==> src/rtl/sub_result_fifo.sv <==
// Output buffer for the 32-bit subtractor: a small synchronous FIFO of {over_flow, result}
// entries with valid/ready on both sides, plus a sticky overflow flag and a saturating overflow counter.
module sub_result_fifo #(
   parameter int DEPTH = 4,
   parameter int WIDTH = 32
) (
   input  logic                     clk,
   input  logic                     n_rst,
   input  logic                     in_valid,
   input  logic [WIDTH-1:0]         in_result,
   input  logic                     in_over_flow,
   output logic                     in_ready,
   output logic                     out_valid,
   output logic [WIDTH-1:0]         out_result,
   output logic                     out_over_flow,
   input  logic                     out_ready,
   input  logic                     clr_sticky,
   output logic                     sticky_ovf,
   output logic [7:0]               ovf_cnt,
   output logic [$clog2(DEPTH):0]   level
);

   localparam int AW = $clog2(DEPTH);
   localparam logic [AW:0] PTR_ONE = 1;

   // Handshake: a transfer happens on a rising edge where valid and ready are both high.
   // in_ready and out_valid come from registered pointers only, never from in_valid/out_ready.
   logic [WIDTH:0] mem_q [DEPTH];
   logic [AW:0]    wr_ptr_q, wr_ptr_d;
   logic [AW:0]    rd_ptr_q, rd_ptr_d;
   logic           sticky_q, sticky_d;
   logic [7:0]     cnt_q, cnt_d;

   logic empty, full, push, pop, ovf_push;
   logic [WIDTH:0] head;

   assign empty    = (wr_ptr_q == rd_ptr_q);
   assign full     = (wr_ptr_q[AW] != rd_ptr_q[AW]) &&
                     (wr_ptr_q[AW-1:0] == rd_ptr_q[AW-1:0]);
   assign in_ready  = ~full;
   assign out_valid = ~empty;
   assign push     = in_valid & ~full;
   assign pop      = out_ready & ~empty;
   assign ovf_push = push & in_over_flow;
   assign level    = wr_ptr_q - rd_ptr_q;

   assign head          = mem_q[rd_ptr_q[AW-1:0]];
   assign out_result    = empty ? '0 : head[WIDTH-1:0];
   assign out_over_flow = empty ? 1'b0 : head[WIDTH];

   assign sticky_ovf = sticky_q;
   assign ovf_cnt    = cnt_q;

   always_comb begin
      wr_ptr_d = wr_ptr_q;
      rd_ptr_d = rd_ptr_q;
      sticky_d = sticky_q;
      cnt_d    = cnt_q;
      if (push) wr_ptr_d = wr_ptr_q + PTR_ONE;
      if (pop)  rd_ptr_d = rd_ptr_q + PTR_ONE;
      // An overflow push outranks a same-cycle clear: the clear wipes history, the push counts as one.
      if (ovf_push) begin
         sticky_d = 1'b1;
         if (clr_sticky)          cnt_d = 8'd1;
         else if (cnt_q != 8'hFF) cnt_d = cnt_q + 8'd1;
      end else if (clr_sticky) begin
         sticky_d = 1'b0;
         cnt_d    = 8'd0;
      end
   end

   always_ff @(posedge clk or negedge n_rst) begin
      if (!n_rst) begin
         wr_ptr_q <= '0;
         rd_ptr_q <= '0;
         sticky_q <= 1'b0;
         cnt_q    <= 8'd0;
      end else begin
         wr_ptr_q <= wr_ptr_d;
         rd_ptr_q <= rd_ptr_d;
         sticky_q <= sticky_d;
         cnt_q    <= cnt_d;
      end
   end

   // Storage needs no reset; empty pointers gate the outputs to zero.
   always_ff @(posedge clk) begin
      if (push) mem_q[wr_ptr_q[AW-1:0]] <= {in_over_flow, in_result};
   end

endmodule

==> config.mk <==
export PLATFORM = ihp-sg13g2
export DESIGN_NAME = sub_result_fifo
export DESIGN_NICKNAME = d
export VERILOG_FILES = /design/src/rtl/sub_result_fifo.sv
export SDC_FILE = /design/constraint.sdc
export NUM_CORES = 1
export LEC_CHECK = 0
export CORE_MARGIN = 22
export CORE_UTILIZATION = 40
export CTS_BUF_LIST = sg13g2_buf_2
export DETAILED_ROUTE_END_ITERATION = 7
export DONT_BUFFER_PORTS = 1
export HOLD_SLACK_MARGIN = 0.03
export SYNTH_ARGS = -nofsm -noshare
export SYNTH_HDL_FRONTEND = slang
export SYNTH_SLANG_ARGS = --single-unit
==> constraint.sdc <==
create_clock -name clk -period 1.19 [get_ports clk]
set_clock_uncertainty 0.15 [all_clocks]
set_input_delay 0.238 -clock clk [delete_from_list [all_inputs] [get_ports clk]]
set_output_delay 0.238 -clock clk [all_outputs]
set_load 0.01 [all_outputs]
## Word-level counts from Yosys, hierarchy flattened

Memory sizes are Yosys's and may differ from the RTL's.
Cells that the tools add are included.

| operators by class | value |
|---|---|
| add/sub/neg operators | 4 |
| bitwise logic cells | 5 |
| equality and inequality tests | 4 |
| reduce and logical (&&, ||, !) cells | 4 |
| mux-type cells | 10 |

Operators with widths:

| kind | count |
|---|---|
| two-way mux 32 bit | 1 |
| two-way mux 8 bit | 4 |
| adder 8 x 1 -> 8 bit (second input constant) | 1 |
| != test 8 bit (second input constant) | 1 |
| adder 3 x 1 -> 3 bit (second input constant) | 2 |
| two-way mux 1 bit | 5 |
| nonzero test 2 bit | 2 |
| AND 1 bit | 3 |
| == test 3 bit | 1 |
| subtractor 3 bit | 1 |
| == test 2 bit | 1 |
| inverter 1 bit | 2 |
| AND reduction 2 bit | 1 |
| logical AND 1 bit | 1 |
| != test 1 bit | 1 |

| word-level totals | value |
|---|---|
| input port bits | 38 |
| register bits | 15 |
| RAM bits | 132 |
| memories kept | 1 |
| logic and storage cells | 32 |

Memory list:

| memory | depth | bits a word | read ports | clocked after memory_dff | wr ports | RTL line | text |
|---|---|---|---|---|---|---|---|
| mem_q | 4 | 33 | 1 | 0 | 1 | 28 | `logic [WIDTH:0] mem_q [DEPTH];` |

## Logic depth before layout (Yosys ltp)

Gate-level depths: netlist of the first run.

| logic depth | value |
|---|---|
| depth after elaboration | 7 |
| mapped depth | 9 |

## Worst setup path before layout of the first run

Ideal clock, no wire load.

| timing path | value |
|---|---|
| kind | reg2out |
| start point | reg rd_ptr_q[0] |
| end point | out out_result[10] |
| data arrival time | 0.963 ns |
| cell stages (with the launch flop) | 5 |
| data required time | 0.802 ns |
| path buffers | 2 |
| setup slack | -0.161 ns |
| path through | dfrbpq_1 -> buf_2 -> buf_2 -> mux4_1 -> and2_1 |

| between the ends | value |
|---|---|
| cells in the longest elaborated chain, start to end | 2 |

Ends and longest elaborated chain:

| what | RTL line | text |
|---|---|---|
| start: declaration | 30 | `logic [AW:0] rd_ptr_q, rd_ptr_d;` |
| start signal: assignment | 80 | `rd_ptr_q <= rd_ptr_d;` |
| memory read (4 x 33 bit) / == test 3 bit (equally long branches) | n/a |  |
| two-way mux 32 bit (*) | 48 | `assign out_result = empty ? '0 : head[WIDTH-1:0];` |
| end: declaration | 14 | `output logic [WIDTH-1:0] out_result,` |

Every way passes the cells marked *; elsewhere a longest branch is shown, timed or not.

## Worst setup path after layout of the first run

| timing path | value |
|---|---|
| start point | reg rd_ptr_q[2] |
| end point | out in_ready |

| between the ends | value |
|---|---|
| cells in the longest elaborated chain, start to end | 3 |

Ends and longest elaborated chain:

| what | RTL line | text |
|---|---|---|
| != test 1 bit | 38 | `assign full = (wr_ptr_q[AW] != rd_ptr_q[AW]) &&` |
| logical AND 1 bit | 38 |  |
| inverter 1 bit | 40 | `assign in_ready = ~full;` |
| end: declaration | 12 | `output logic in_ready,` |

Every way passes these cells.

==> results of run 1 <==
-- path summary, 6_finish.rpt --
kind,end,cells past startpoint,slack [ns],start
worst max register to register,mem_q[0][18],12,-0.52,rd_ptr_q[2]
max in group asynchronous,wr_ptr_q[0],3,0.19,n_rst
worst min-delay path,mem_q[1][5],1,0.17,mem_q[1][5]
worst max-delay path,in_ready,8,-0.54,rd_ptr_q[2]
worst min register to register,mem_q[1][5],1,0.17,mem_q[1][5]
min in group asynchronous,wr_ptr_q[2],2,0.39,n_rst
-- cells by family after synthesis --
logic type	synth area share
flip-flops	0.568
AO/OA/AOI/OAI	0.00744
buffers and inverters	0.0623
AND/OR/NAND/NOR	0.0552
XOR/XNOR	0.0126
multiplexers	0.294
other	0.000572
-- worst max-delay path: cells and delay by family, from the launching register on --
family	cells	cell delay, ns
simple gates	1	0.12
xor+xnor	1	0.12
buf+inv	6	0.47
flops	1	0.20
-- flip-flops by register name (all words and copies together) (netlist names) --
register and flops:
ovf_cnt 8, mem_q 132, rd_ptr_q 3, sticky_ovf 1
wr_ptr_q 3
-- area by class of cell --
cell class | instances | share of cell area
Multi-Input combinational cell | 263 | 0.285
Timing Repair Buffer | 158 | 0.195
Clock inverter | 13 | 0.00420
Clock buffer | 49 | 0.0264
Inverter | 6 | 0.00280
Sequential cell | 147 | 0.429
Tie cell | 132 | 0.0569
-- through the flow --
stage	setup slack (ns)	setup TNS, ns	power [uW]
2_1_floorplan	-0.100	-10.16	16600
3_3_place_gp	-0.333	-34.60	18200
3_5_place_dp	-0.336	-39.89	18400
4_1_cts	-0.584	-63.28	23000
5_1_grt	-0.705	-89.16	24400
6_report	-0.542	-74.50	23200
-- where the power goes --
part	internal (uW)	switching (uW)
combinational	6800	3590
sequential	9950	815
clock	844	1230
-- per-layer routing --
metal,GRT usage,routed length (microns),vias to the layer above
Metal2,0.167,13300,1990
Metal3,0.104,10300,46
Metal5,0,10,-
Metal4,0,268,2
Metal1,-,-,2280
-- cells in the final DEF, fill, tap and decap left out, types with 6 or more instances in the layout --
cell	Yosys	final
sg13g2_mux2_1	136	136
sg13g2_dfrbpq_1	147	135
sg13g2_tiehi	1	132
sg13g2_buf_2	6	65
sg13g2_buf_8	9	44
sg13g2_dlygate4sd3_1	0	37
sg13g2_mux4_1	33	33
sg13g2_and2_2	0	33
sg13g2_buf_1	9	30
sg13g2_buf_16	9	27
sg13g2_inv_1	5	17
sg13g2_dfrbpq_2	0	12
sg13g2_xnor2_1	9	9
sg13g2_nor3_2	3	6
-- repair_timing --
action	4_1_cts	5_1_grt
pin swaps	16	19
hold buffers	37	0
gates resized for setup	152	37
setup buffers	35	8
hold endpoints to repair	161	0
setup endpoints to repair	189	192
==> summary by stage, run 1 <==
Placed design
The total placed instance area is 13,900 sq um. The half-perimeter wire length after placement is 16.9 mm. Port buffering added 0 buffers.

The placer's final routability congestion estimate is 0.505. In this run, placement finished with an instance count of 628.

Worst setup path
The critical path's largest stage delay is 0.20 ns. The most prevalent standard cell on the critical path is sg13g2_buf_1. The worst setup path is captured at a primary output. Among all stages on the critical path, the largest delay is contributed by sg13g2_dfrbpq_1. The classification of the worst setup path is reg2out.

STA puts the critical path data required time at 0.80 ns. The worst setup path is launched from a flop. The largest driver fanout on the critical path is 3.

Traced cell by cell, the critical path runs through xnor2_1 > buf_1 > buf_1 > nor3_2 > buf_2 > buf_8 > inv_8 > buf_16. Data on the critical path arrives at its endpoint at 1.34 ns.

Clock tree
TritonCTS built the clock tree. The clock-pin transition on the worst setup and hold timing paths is 0.06 ns. For this design, the sink count on the clock tree is 147. The clock passes through at most 3 buffers.

The root buffer cell chosen for the clock tree is sg13g2_buf_2. The clock latency on the worst-skew pair is 0.44 ns. The total number of H-tree levels is 5.

The number of buffers added by the clock tree synthesis step is about 50.

Floorplan
The number of standard-cell rows in the floorplan is 46. The horizontal die dimension is 222 microns. During I/O placement, the number of pins put on the boundary was 85.

In this run the vertical extent of the chip is between 200 and 250 microns. During tapcell insertion the tool placed 0 well taps. The die covers roughly 49,000 sq um.

The initial utilization of the core area, before any placement, comes to 0.411. The core region is 30,900 sq um.

Synth
Sorting the synthesized cells by how often they occur yields sg13g2_dfrbpq_1 (147), sg13g2_mux2_1 (136), sg13g2_and2_1 (35), sg13g2_mux4_1 (33). The sequential-to-total area share from yosys stat is 0.568. Counting every instance in the synthesized netlist gives 451. The top-area cell type share of the netlist area is 0.568.

The synthesized design spends more area on one cell type than any other, namely sg13g2_dfrbpq_1. In this run, synthesis produced a sequential element count of 147. Counting distinct cell types in the post-synthesis netlist gives 29. The synthesized area per cell is ~28 sq um. Yosys attributes the largest share of cell area to sg13g2_dfrbpq_1 (57%), sg13g2_mux2_1 (19%), sg13g2_mux4_1 (9.9%), sg13g2_buf_16 (3.2%), sg13g2_and2_1 (2.5%). The most used flip-flop cell after synthesis is sg13g2_dfrbpq_1. For this run, the number of Yosys warnings is 1. Among all cell types in the netlist, the one instantiated most often is sg13g2_dfrbpq_1. The cell area that synthesis handed to floorplanning was between 10,000 and 15,000 sq um.

Outcome
The checks that failed: fanout limit, setup timing. The flow ran to the end, but the final reports show violations.

STA
Across all setup checks in the final design, the least slack found is -0.542 ns. The final clock period utilization by the worst path is 1.46. Static timing analysis puts the maximum clock frequency at 577 MHz. The final hold violation count was 0.

The tightest hold path in the finished design has a slack of 0.174 ns. The final critical delay including setup and external delays is 1.73 ns. The worst slew slack as a fraction of its limit is 0.897.

Setup repair after global routing could not meet its margin everywhere. The final setup violation count is 185. For the pin with the worst max-slew slack, the measured transition is 0.257 ns.

The final count of pins violating max slew is 0. The max-fanout violation count is 1.

Final layout
The finished cells cover about 17,000 sq um. The layout cell share with drive strength beyond 1 is 0.264. For this run, the share of the core covered by cells in the final layout is 0.545.

Summing all multi-input logic gate instances after layout gives 4810 sq um. In the final design database the tool counted 795 nets. The area added between synthesis and finish is 32.8%. The filler cells instantiated in the layout total 1,556. The finished layout holds 768 standard cells, fillers aside. The number of antenna diodes in the final layout is 0. The combined flip-flop and latch cell area is 7220 sq um.

GRT
The largest net degree at the start of global routing is 17. For this run the aggregate overflow at the end of global routing stands at 0. The wire length of the first global-routing pass is 36.1 mm. The number of antenna violations at the first check in global routing is 0. In the global route stage, overall resource usage came out at 0.0659. The number of global-route vias before repair is 4,853.

Pwr
Power spread over the standard cell area amounts to 1380 nW/um^2. The highest ir drop seen on vdd is 15,500 uV. The analysis attributes to cell leakage a power of 1.03 uW.

Min path
The min-delay analysis places its worst path in the category reg2reg.

Detailed routing
After detailed routing, the number of remaining DRC violations is 0. The mean number of vias per cell is roughly 5.6. The number of antenna-violating nets in the routed design is 0. The first-pass detailed-route iteration total is 5.

After the first detailed-routing iteration, the DRC count stood at 140. Dividing the detail-routed wire length by the instance count gives 31.2 microns. The final layout contains routed wiring with a total length of 24.0 mm.

For this block, the via count after detailed routing is 4,318.

Flow run
The count of max-cap constraint violations is 0.
No activity file was read; power rests on OpenSTA's default activity.
==> run 2, diff against run 1 <==
==> constraint.sdc (replaced) <==
create_clock -name clk -period 1.19 [get_ports clk]
set_clock_uncertainty 0.15 [all_clocks]
set_input_delay 0.0595 -clock clk [delete_from_list [all_inputs] [get_ports clk]]
set_output_delay 0.0595 -clock clk [all_outputs]
set_load 0.01 [all_outputs]
==> summary by stage, run 2 (same netlist as run 1, synthesis figures left out) <==
Final layout
The library cell used most frequently in the layout, excluding fill and tap cells, is sg13g2_dfrbpq_1. The count of inserted antenna diode cells is 0 (unchanged). From synthesis to final layout, the design area changed by 32.6%. The library cells used most frequently in the layout, excluding fill and tap cells, are sg13g2_dfrbpq_1 (142), sg13g2_mux2_1 (136), sg13g2_tiehi (132). The design area was 16,800 sq um (-0.17%). The number of nets in the final layout is 817 (+2.8%).

The number of flip-flops under the largest register name came to 132 (unchanged). The number of inserted filler cells in the final layout is 1,592 (+2.3%). The layout cell share with drive strength beyond 1 is 0.230 (-0.0339).

The final core utilization came to 0.544 (-0.000940). The final instance count without filler cells is 790 (+2.9%).

STA
The final count of pins violating max slew was 0 (unchanged). The final total negative setup slack is -53.58 ns (+20.92 ns). The max-fanout violation count is 1 (unchanged). The final clock period utilization by the worst path was 1.31 (-0.146). The worst slew slack as a fraction of its limit came to 0.910 (+0.0122).

The maximum clock frequency was 642 MHz (+11%). Setup repair after global routing could not meet its margin everywhere. The final setup violation count is 184 (-0.54%).

The worst setup margin is -0.369 ns (+0.173 ns). The transition time of the tightest slew-check pin is 0.227 ns (-0.0306 ns). The final critical delay including setup and external delays is 1.56 ns (-0.173 ns). The final hold violation count is 0 (unchanged).

GRT
The number of antenna violations at the first check in global routing was 0 (unchanged). The overall routing resource usage is 0.0656 (-0.000259). The wire length of the first global-routing pass is 36.1 mm (about the same). The number of global-route vias before repair is 4,888 (+0.72%).

The largest net degree at the start of global routing is 17 (unchanged). The total overflow reported by the global router is 0 (unchanged).

Pwr
The relative contribution of the clock network to total power is 0.093 (+0.004). The sequential share of power is 0.481 (+0.018). The cell internal power dissipation is 17,000 uW (-3.6%). The power density over the cells is 1340 nW/um^2 (-3.2%). The leakage power came to 1.02 uW (-0.95%). The power spent charging and discharging nets is 5480 uW (-2.7%). The switching fraction of total power is 0.244 (+0.00155). The combinational fraction of design power came to 0.427 (-0.020).

The highest ir drop seen on vdd is 8580 uV (-45%).

Clock tree
The clock-pin transition on the worst setup and hold timing paths is 0.07 ns (about the same). The maximum number of buffers from clock root to sink came to 3 (unchanged). The clock sink total is 147 (unchanged). The number of buffers added by the clock tree synthesis step is 49 (unchanged). The CTS tree is built. The total number of H-tree levels is 5 (unchanged). The clock latency on the worst-skew pair is 0.43 ns (about the same). The tree is rooted in a sg13g2_buf_2.

Detailed routing
The count of routing violations after the opening detailed-route iteration is 177 (+26%). The total via count in the routed design is 4,370 (+1.2%). The aggregate routed wire length was 24.0 mm (about the same). The per-cell routed wire length is 30.4 microns (-2.7%). The first-pass detailed-route iteration total is 4 (-1).

The number of antenna-violating nets in the routed design was 0 (unchanged). The mean number of vias per cell is 5.53 (-1.6%). The total DRC errors in the routed layout is 0 (unchanged).

Min path
In this run the most critical hold path is launched from in_valid. The worst hold path class is in2reg. The worst hold path terminates at wr_ptr_q[0]. The hold-critical path depth is 3 (+2).

Worst setup path
The slack of the worst reg-to-reg path is -0.37 ns (+0.15 ns). The classification of the worst setup path is reg2reg. The number of cells traversed by the worst register-to-register path came to 10 (-2). STA classifies the critical path endpoint as a flop.

The launching point of the worst reg2reg path is wr_ptr_q[1]. In this run the critical register-to-register path is captured at mem_q[0][16]. The worst endpoint required time is 1.34 ns (+0.54 ns). The worst endpoint data arrival time is 1.71 ns (+0.37 ns).

The largest driver fanout on the critical path is 8 (+5). STA classifies the critical path startpoint as a flop.

Placed design
The total placed instance area came to 13,800 sq um (-0.76%). The half-perimeter wire length after placement is 16.7 mm (-0.99%). The port buffer count is 0 (unchanged). The number of placed instances, taps included is 626 (-0.32%). The placer's final routability congestion estimate was 0.496 (-1.9%).

Outcome
The final reports fail on fanout limit, setup timing. The run finished, with violations left.

Floorplan
The effective utilization at floorplan is 0.411 (unchanged). The die footprint is 49,300 sq um (unchanged). The horizontal die dimension came to 222 microns (unchanged).

The number of primary I/O pins came to 85 (unchanged). The number of standard-cell rows in the floorplan is 46 (unchanged). The inserted tap cell count is 0 (unchanged).

The core area is 30,900 sq um (unchanged). The y dimension of the die is 222 microns (unchanged).

Flow run
The count of max-cap constraint violations is 0 (unchanged).
==> run 2: cell types whose count changed in the layout (fill, tap and decap cells not counted), moves of 3 or more <==
| cell | before | now |
|---|---|---|
| sg13g2_buf_16 | 27 | 16 |
| sg13g2_buf_2 | 65 | 69 |
| sg13g2_buf_4 | 4 | 1 |
| sg13g2_buf_8 | 44 | 40 |
| sg13g2_dfrbpq_1 | 135 | 142 |
| sg13g2_dfrbpq_2 | 12 | 5 |
| sg13g2_dlygate4sd3_1 | 37 | 72 |
==> run 2: metrics by stage <==
step	hold slack (ns)	worst slack, ns	power (uW)
finish	0.0870	-0.369	22400
global route	0.0365	-0.485	23600
CTS	0.0320	-0.383	22500
detailed placement	-0.0314	-0.131	18300
global placement	-0.0306	-0.108	18100
floorplan	0.00651	-0.100	16500
==> run 2: power groups by stage <==
stage,Clock [uW],Sequential (uW),Combinational [uW]
after CTS,2140,10800,9570
final,2080,10800,9580
after global placement,0,10800,7290
after global routing,2370,10900,10300
after floorplan,0,10500,5980
after detailed placement,0,10900,7390
==> run 2: worst max path at each step <==
stage	from	cells after the start	end
floorplan	wr_ptr_q[0]	9	mem_q[0][0]
global placement	rd_ptr_q[0]	7	mem_q[0][18]
detailed placement	rd_ptr_q[1]	6	mem_q[2][15]
CTS	wr_ptr_q[1]	8	out_result[18]
global route	rd_ptr_q[0]	7	out_result[20]
finish	wr_ptr_q[1]	10	mem_q[0][16]
==> run 2: cell type report <==
class / count / area [sq um] / area share
inverters: 6 / 49.0 / 0.00291
tie cells: 132 / 958 / 0.0570
flip-flops and latches: 147 / 7210 / 0.429
repair buffers: 180 / 3270 / 0.195
clock buffers: 49 / 445 / 0.0264
multi-input cells: 263 / 4800 / 0.286
clock inverters: 13 / 70.8 / 0.00421
==> run 2: what timing repair did <==
item,in CTS,in global routing
gates resized for setup,140,17
endpoints found under the setup margin,183,185
pin swaps,15,11
setup buffers,19,7
hold buffers,62,11
endpoints found under the hold margin,162,39
==> run 2: worst max-delay path, cell delays in order, from the launching register on <==
cell and delay (ns):
sg13g2_dfrbpq_2 0.21, sg13g2_buf_1 0.08, sg13g2_xor2_1 0.16, sg13g2_nor3_2 0.09, sg13g2_buf_2 0.10, sg13g2_buf_1 0.08
sg13g2_nor4_2 0.12, sg13g2_buf_2 0.13, sg13g2_buf_8 0.09, sg13g2_buf_16 0.08, sg13g2_mux2_1 0.15
==> run 2: metal layers <==
| metal | vias up | GRT usage | wire length [microns] |
|---|---|---|---|
| Metal5 | - | 0 | 0 |
| Metal4 | 0 | 0 | 213 |
| Metal3 | 48 | 0.104 | 10200 |
| Metal2 | 2008 | 0.165 | 13500 |
| Metal1 | 2314 | - | - |
==> run 3, diff against run 2 <==
--- a/config.mk
+++ b/config.mk
@@ -7,10 +7,10 @@
 export LEC_CHECK = 0
 export CORE_MARGIN = 22
 export CORE_UTILIZATION = 40
-export CTS_BUF_LIST = sg13g2_buf_2
 export DETAILED_ROUTE_END_ITERATION = 7
 export DONT_BUFFER_PORTS = 1
 export HOLD_SLACK_MARGIN = 0.03
 export SYNTH_ARGS = -nofsm -noshare
 export SYNTH_HDL_FRONTEND = slang
 export SYNTH_SLANG_ARGS = --single-unit
+export TNS_END_PERCENT = 50
==> constraint.sdc (replaced) <==
create_clock -name clk -period 1.19 [get_ports clk]
set_clock_uncertainty 0.15 [all_clocks]
set_input_delay 0.1785 -clock clk [delete_from_list [all_inputs] [get_ports clk]]
set_output_delay 0.1785 -clock clk [all_outputs]
set_load 0.01 [all_outputs]
==> summary by stage, run 3 (same netlist as run 1, synthesis figures left out) <==
Outcome
The flow ran to the end, but the final reports show violations. The final reports fail on fanout limit, setup timing.

Detailed routing
The first-pass detailed-route iteration total is 5 (+1). The total DRC errors in the routed layout is 0 (unchanged). The number of antenna-violating nets in the routed design was 0 (unchanged). The mean number of vias per cell is 5.58 (+0.88%). The routed length on Metal4 is 210 microns (-1.4%). The Metal3 layer wire length in the routed design is 10.0 mm (-2.4%).

The total via count in the routed design was 4,241 (-3.0%). The aggregate routed wire length is 23.2 mm (-3.2%). The routed length on Metal2 is 13.0 mm (-3.9%). The per-cell routed wire length is 30.5 microns (+0.57%).

The count of routing violations after the opening detailed-route iteration is 189 (+6.8%).

Clock tree
The CTS tree is built. The number of buffers added by the clock tree synthesis step is 49 (unchanged). The clock sink total is 147 (unchanged). In this run the clock root is driven by a sg13g2_buf_8.

The clock-pin transition on the worst setup and hold timing paths is 0.03 ns (-0.04 ns). The total number of H-tree levels is 5 (unchanged). The clock latency on the worst-skew pair came to 0.36 ns (-0.07 ns). The maximum number of buffers from clock root to sink is 3 (unchanged).

Placed design
The placer's final routability congestion estimate is 0.502 (+1.2%). The setup slack at placement was -0.390 ns (-0.259 ns). The port buffer count came to 0 (unchanged).

The total placed instance area came to 13,800 sq um (+0.37%). The half-perimeter wire length after placement was 16.4 mm (-1.5%).

Min path
The worst hold path class is reg2reg. The hold-critical path depth is 1 (-2). The worst hold path terminates at mem_q[1][6].

The startpoint identified for the worst hold timing path is mem_q[1][6].

Final layout
The layout cell share with drive strength beyond 1 is 0.228 (-0.00275). The number of flip-flops under the largest register name is 132 (unchanged). The multi-input logic area is 4800 sq um (unchanged). The area added between synthesis and finish is 37.0%. The number of inserted filler cells in the final layout came to 1,519 (-4.6%). The combined flip-flop and latch cell area came to 7210 sq um (unchanged). The design area came to 17,400 sq um (+3.3%). In the layout the commonest cells are sg13g2_dfrbpq_1 (142), sg13g2_mux2_1 (136), sg13g2_tiehi (132). The count of inserted antenna diode cells is 0 (unchanged). The number of nets in the final layout is 787 (-3.7%).

The leading cell type in the layout, fill and taps excluded is sg13g2_dfrbpq_1. The final core utilization is 0.562 (+0.0179).

STA
The maximum clock frequency is 633 MHz (-1.4%). The max-fanout violation count is 1 (unchanged). The final hold violation count is 0 (unchanged).

The transition time of the tightest slew-check pin came to 0.244 ns (+0.0168 ns). The final critical delay including setup and external delays is 1.58 ns (+0.0221 ns). The worst slew slack as a fraction of its limit was 0.903 (-0.00669). The final count of pins violating max slew is 0 (unchanged). The worst setup margin is -0.391 ns (-0.0221 ns). The hold slack is 0.165 ns (+0.0776 ns). The final clock period utilization by the worst path is 1.33 (+0.0185). The final setup violation count was 183 (-0.54%). Setup repair after global routing could not meet its margin everywhere.

Worst setup path
The worst setup path is of the reg2out kind. The worst endpoint required time is 0.86 ns (-0.48 ns). The worst reg2reg path endpoint is mem_q[2][20].

The slack of the worst reg-to-reg path is -0.34 ns (+0.03 ns). The slowest stage of the critical path is the sg13g2_dfrbpq_2 cell. The most prevalent standard cell on the critical path is sg13g2_buf_16.

The kind of start point of the critical path is a flop. In this run the worst setup path begins at rd_ptr_q[2]. The worst endpoint data arrival time was 1.25 ns (-0.46 ns).

The signal on the critical path passes through xnor2_1 > buf_2 > nand3_1 > buf_4 > buf_16 > buf_16 > and2_2. STA classifies the critical path endpoint as a primary output. The number of buffers and inverters on the critical path is 4 (-2). Among cell families on the critical path, the largest total delay comes from buffers and inverters. The number of cells traversed by the worst register-to-register path is 10 (unchanged). The worst register-to-register path begins at rd_ptr_q[2]. The critical path's largest stage delay is 0.18 ns (-0.03 ns). The largest driver fanout on the critical path is 8 (unchanged).

Floorplan
The core area came to 30,900 sq um (unchanged). The effective utilization at floorplan is 0.411 (unchanged). The number of primary I/O pins is 85 (unchanged). The y dimension of the die came to 222 microns (unchanged). The number of standard-cell rows in the floorplan came to 46 (unchanged). The horizontal die dimension is 222 microns (unchanged). The inserted tap cell count came to 0 (unchanged). The die footprint is 49,300 sq um (unchanged).

GRT
The global routing's busiest layer is Metal2. The Metal3 track utilization from global routing is 0.103 (-0.00148). The total overflow reported by the global router is 0 (unchanged).

The wire length of the first global-routing pass is 35.4 mm (-1.8%). The Metal2 capacity usage during global routing is 0.159 (-0.00600). The number of global-route vias before repair is 4,891 (+0.061%).

The Metal4 routing resource usage after global routing is 0.00200 (+0.00200). The largest net degree at the start of global routing is 17 (unchanged). The number of antenna violations at the first check in global routing was 0 (unchanged). The overall routing resource usage is 0.0643 (-0.00129).

Pwr
The power density over the cells is 1520 nW/um^2 (+13%). The highest ir drop seen on vdd came to 13,500 uV (+58%). The leakage power came to 1.02 uW (-0.53%).

The sum of internal, switching and leakage power is 26,300 uW (+17%).

Flow run
The count of max-cap constraint violations is 0 (unchanged).
[run 3: changes by cell type in the layout (fill, tap and decap cells not counted), sizes merged]
| cell | before | now |
|---|---|---|
| dlygate4sd2 | 1 | 0 |
| buf | 156 | 162 |
| dlygate4sd3 | 72 | 37 |
[run 3: repair_timing]
| action | in CTS | in global routing |
|---|---|---|
| hold buffers | 37 | 0 |
| pin swaps | 15 | 9 |
| hold endpoints to repair | 161 | 0 |
| setup buffers | 20 | 14 |
| resized for setup | 116 | 31 |
| endpoints found under the setup margin | 185 | 183 |
[run 3: how the worst max path moves through the flow]
stage                      to  slack, ns  depth (start not counted)
3_3_place_gp     mem_q[2][24]      -0.39                          8
6_report       out_result[23]      -0.39                          7
4_1_cts        out_result[12]      -0.37                          7
2_1_floorplan     mem_q[0][0]      -0.10                          9
3_5_place_dp     mem_q[2][22]      -0.39                          7
5_1_grt        out_result[12]      -0.49                          7
[run 3: stage by stage]
step | setup TNS, ns | std cells
2_1_floorplan | -9.73 | 582
3_3_place_gp | -35.53 | 625
3_5_place_dp | -40.16 | 625
4_1_cts | -41.53 | 743
5_1_grt | -62.62 | 760
6_report | -49.32 | 760
[run 3: per-layer routing]
layer   vias to the layer above  share of wire
Metal3                       34           0.43
Metal4                        0         0.0091
Metal5                        -              0
Metal2                     1931           0.56
Metal1                     2276              -
[run 3: area by class of cell]
| cell class | count | area share |
|---|---|---|
| repair buffers | 150 | 0.159 |
| clock buffers | 49 | 0.0866 |
| inverters | 6 | 0.00272 |
| multi-input cells | 263 | 0.277 |
| tie cells | 132 | 0.0552 |
| flip-flops and latches | 147 | 0.415 |
| clock inverters | 13 | 0.00408 |
[run 3: report_power, final]
group | internal [uW] | total (uW) | switching (uW)
sequential | 10000 | 10800 | 814
combinational | 6280 | 9740 | 3460
clock | 4010 | 5740 | 1730
total | 20300 | 26300 | 6000
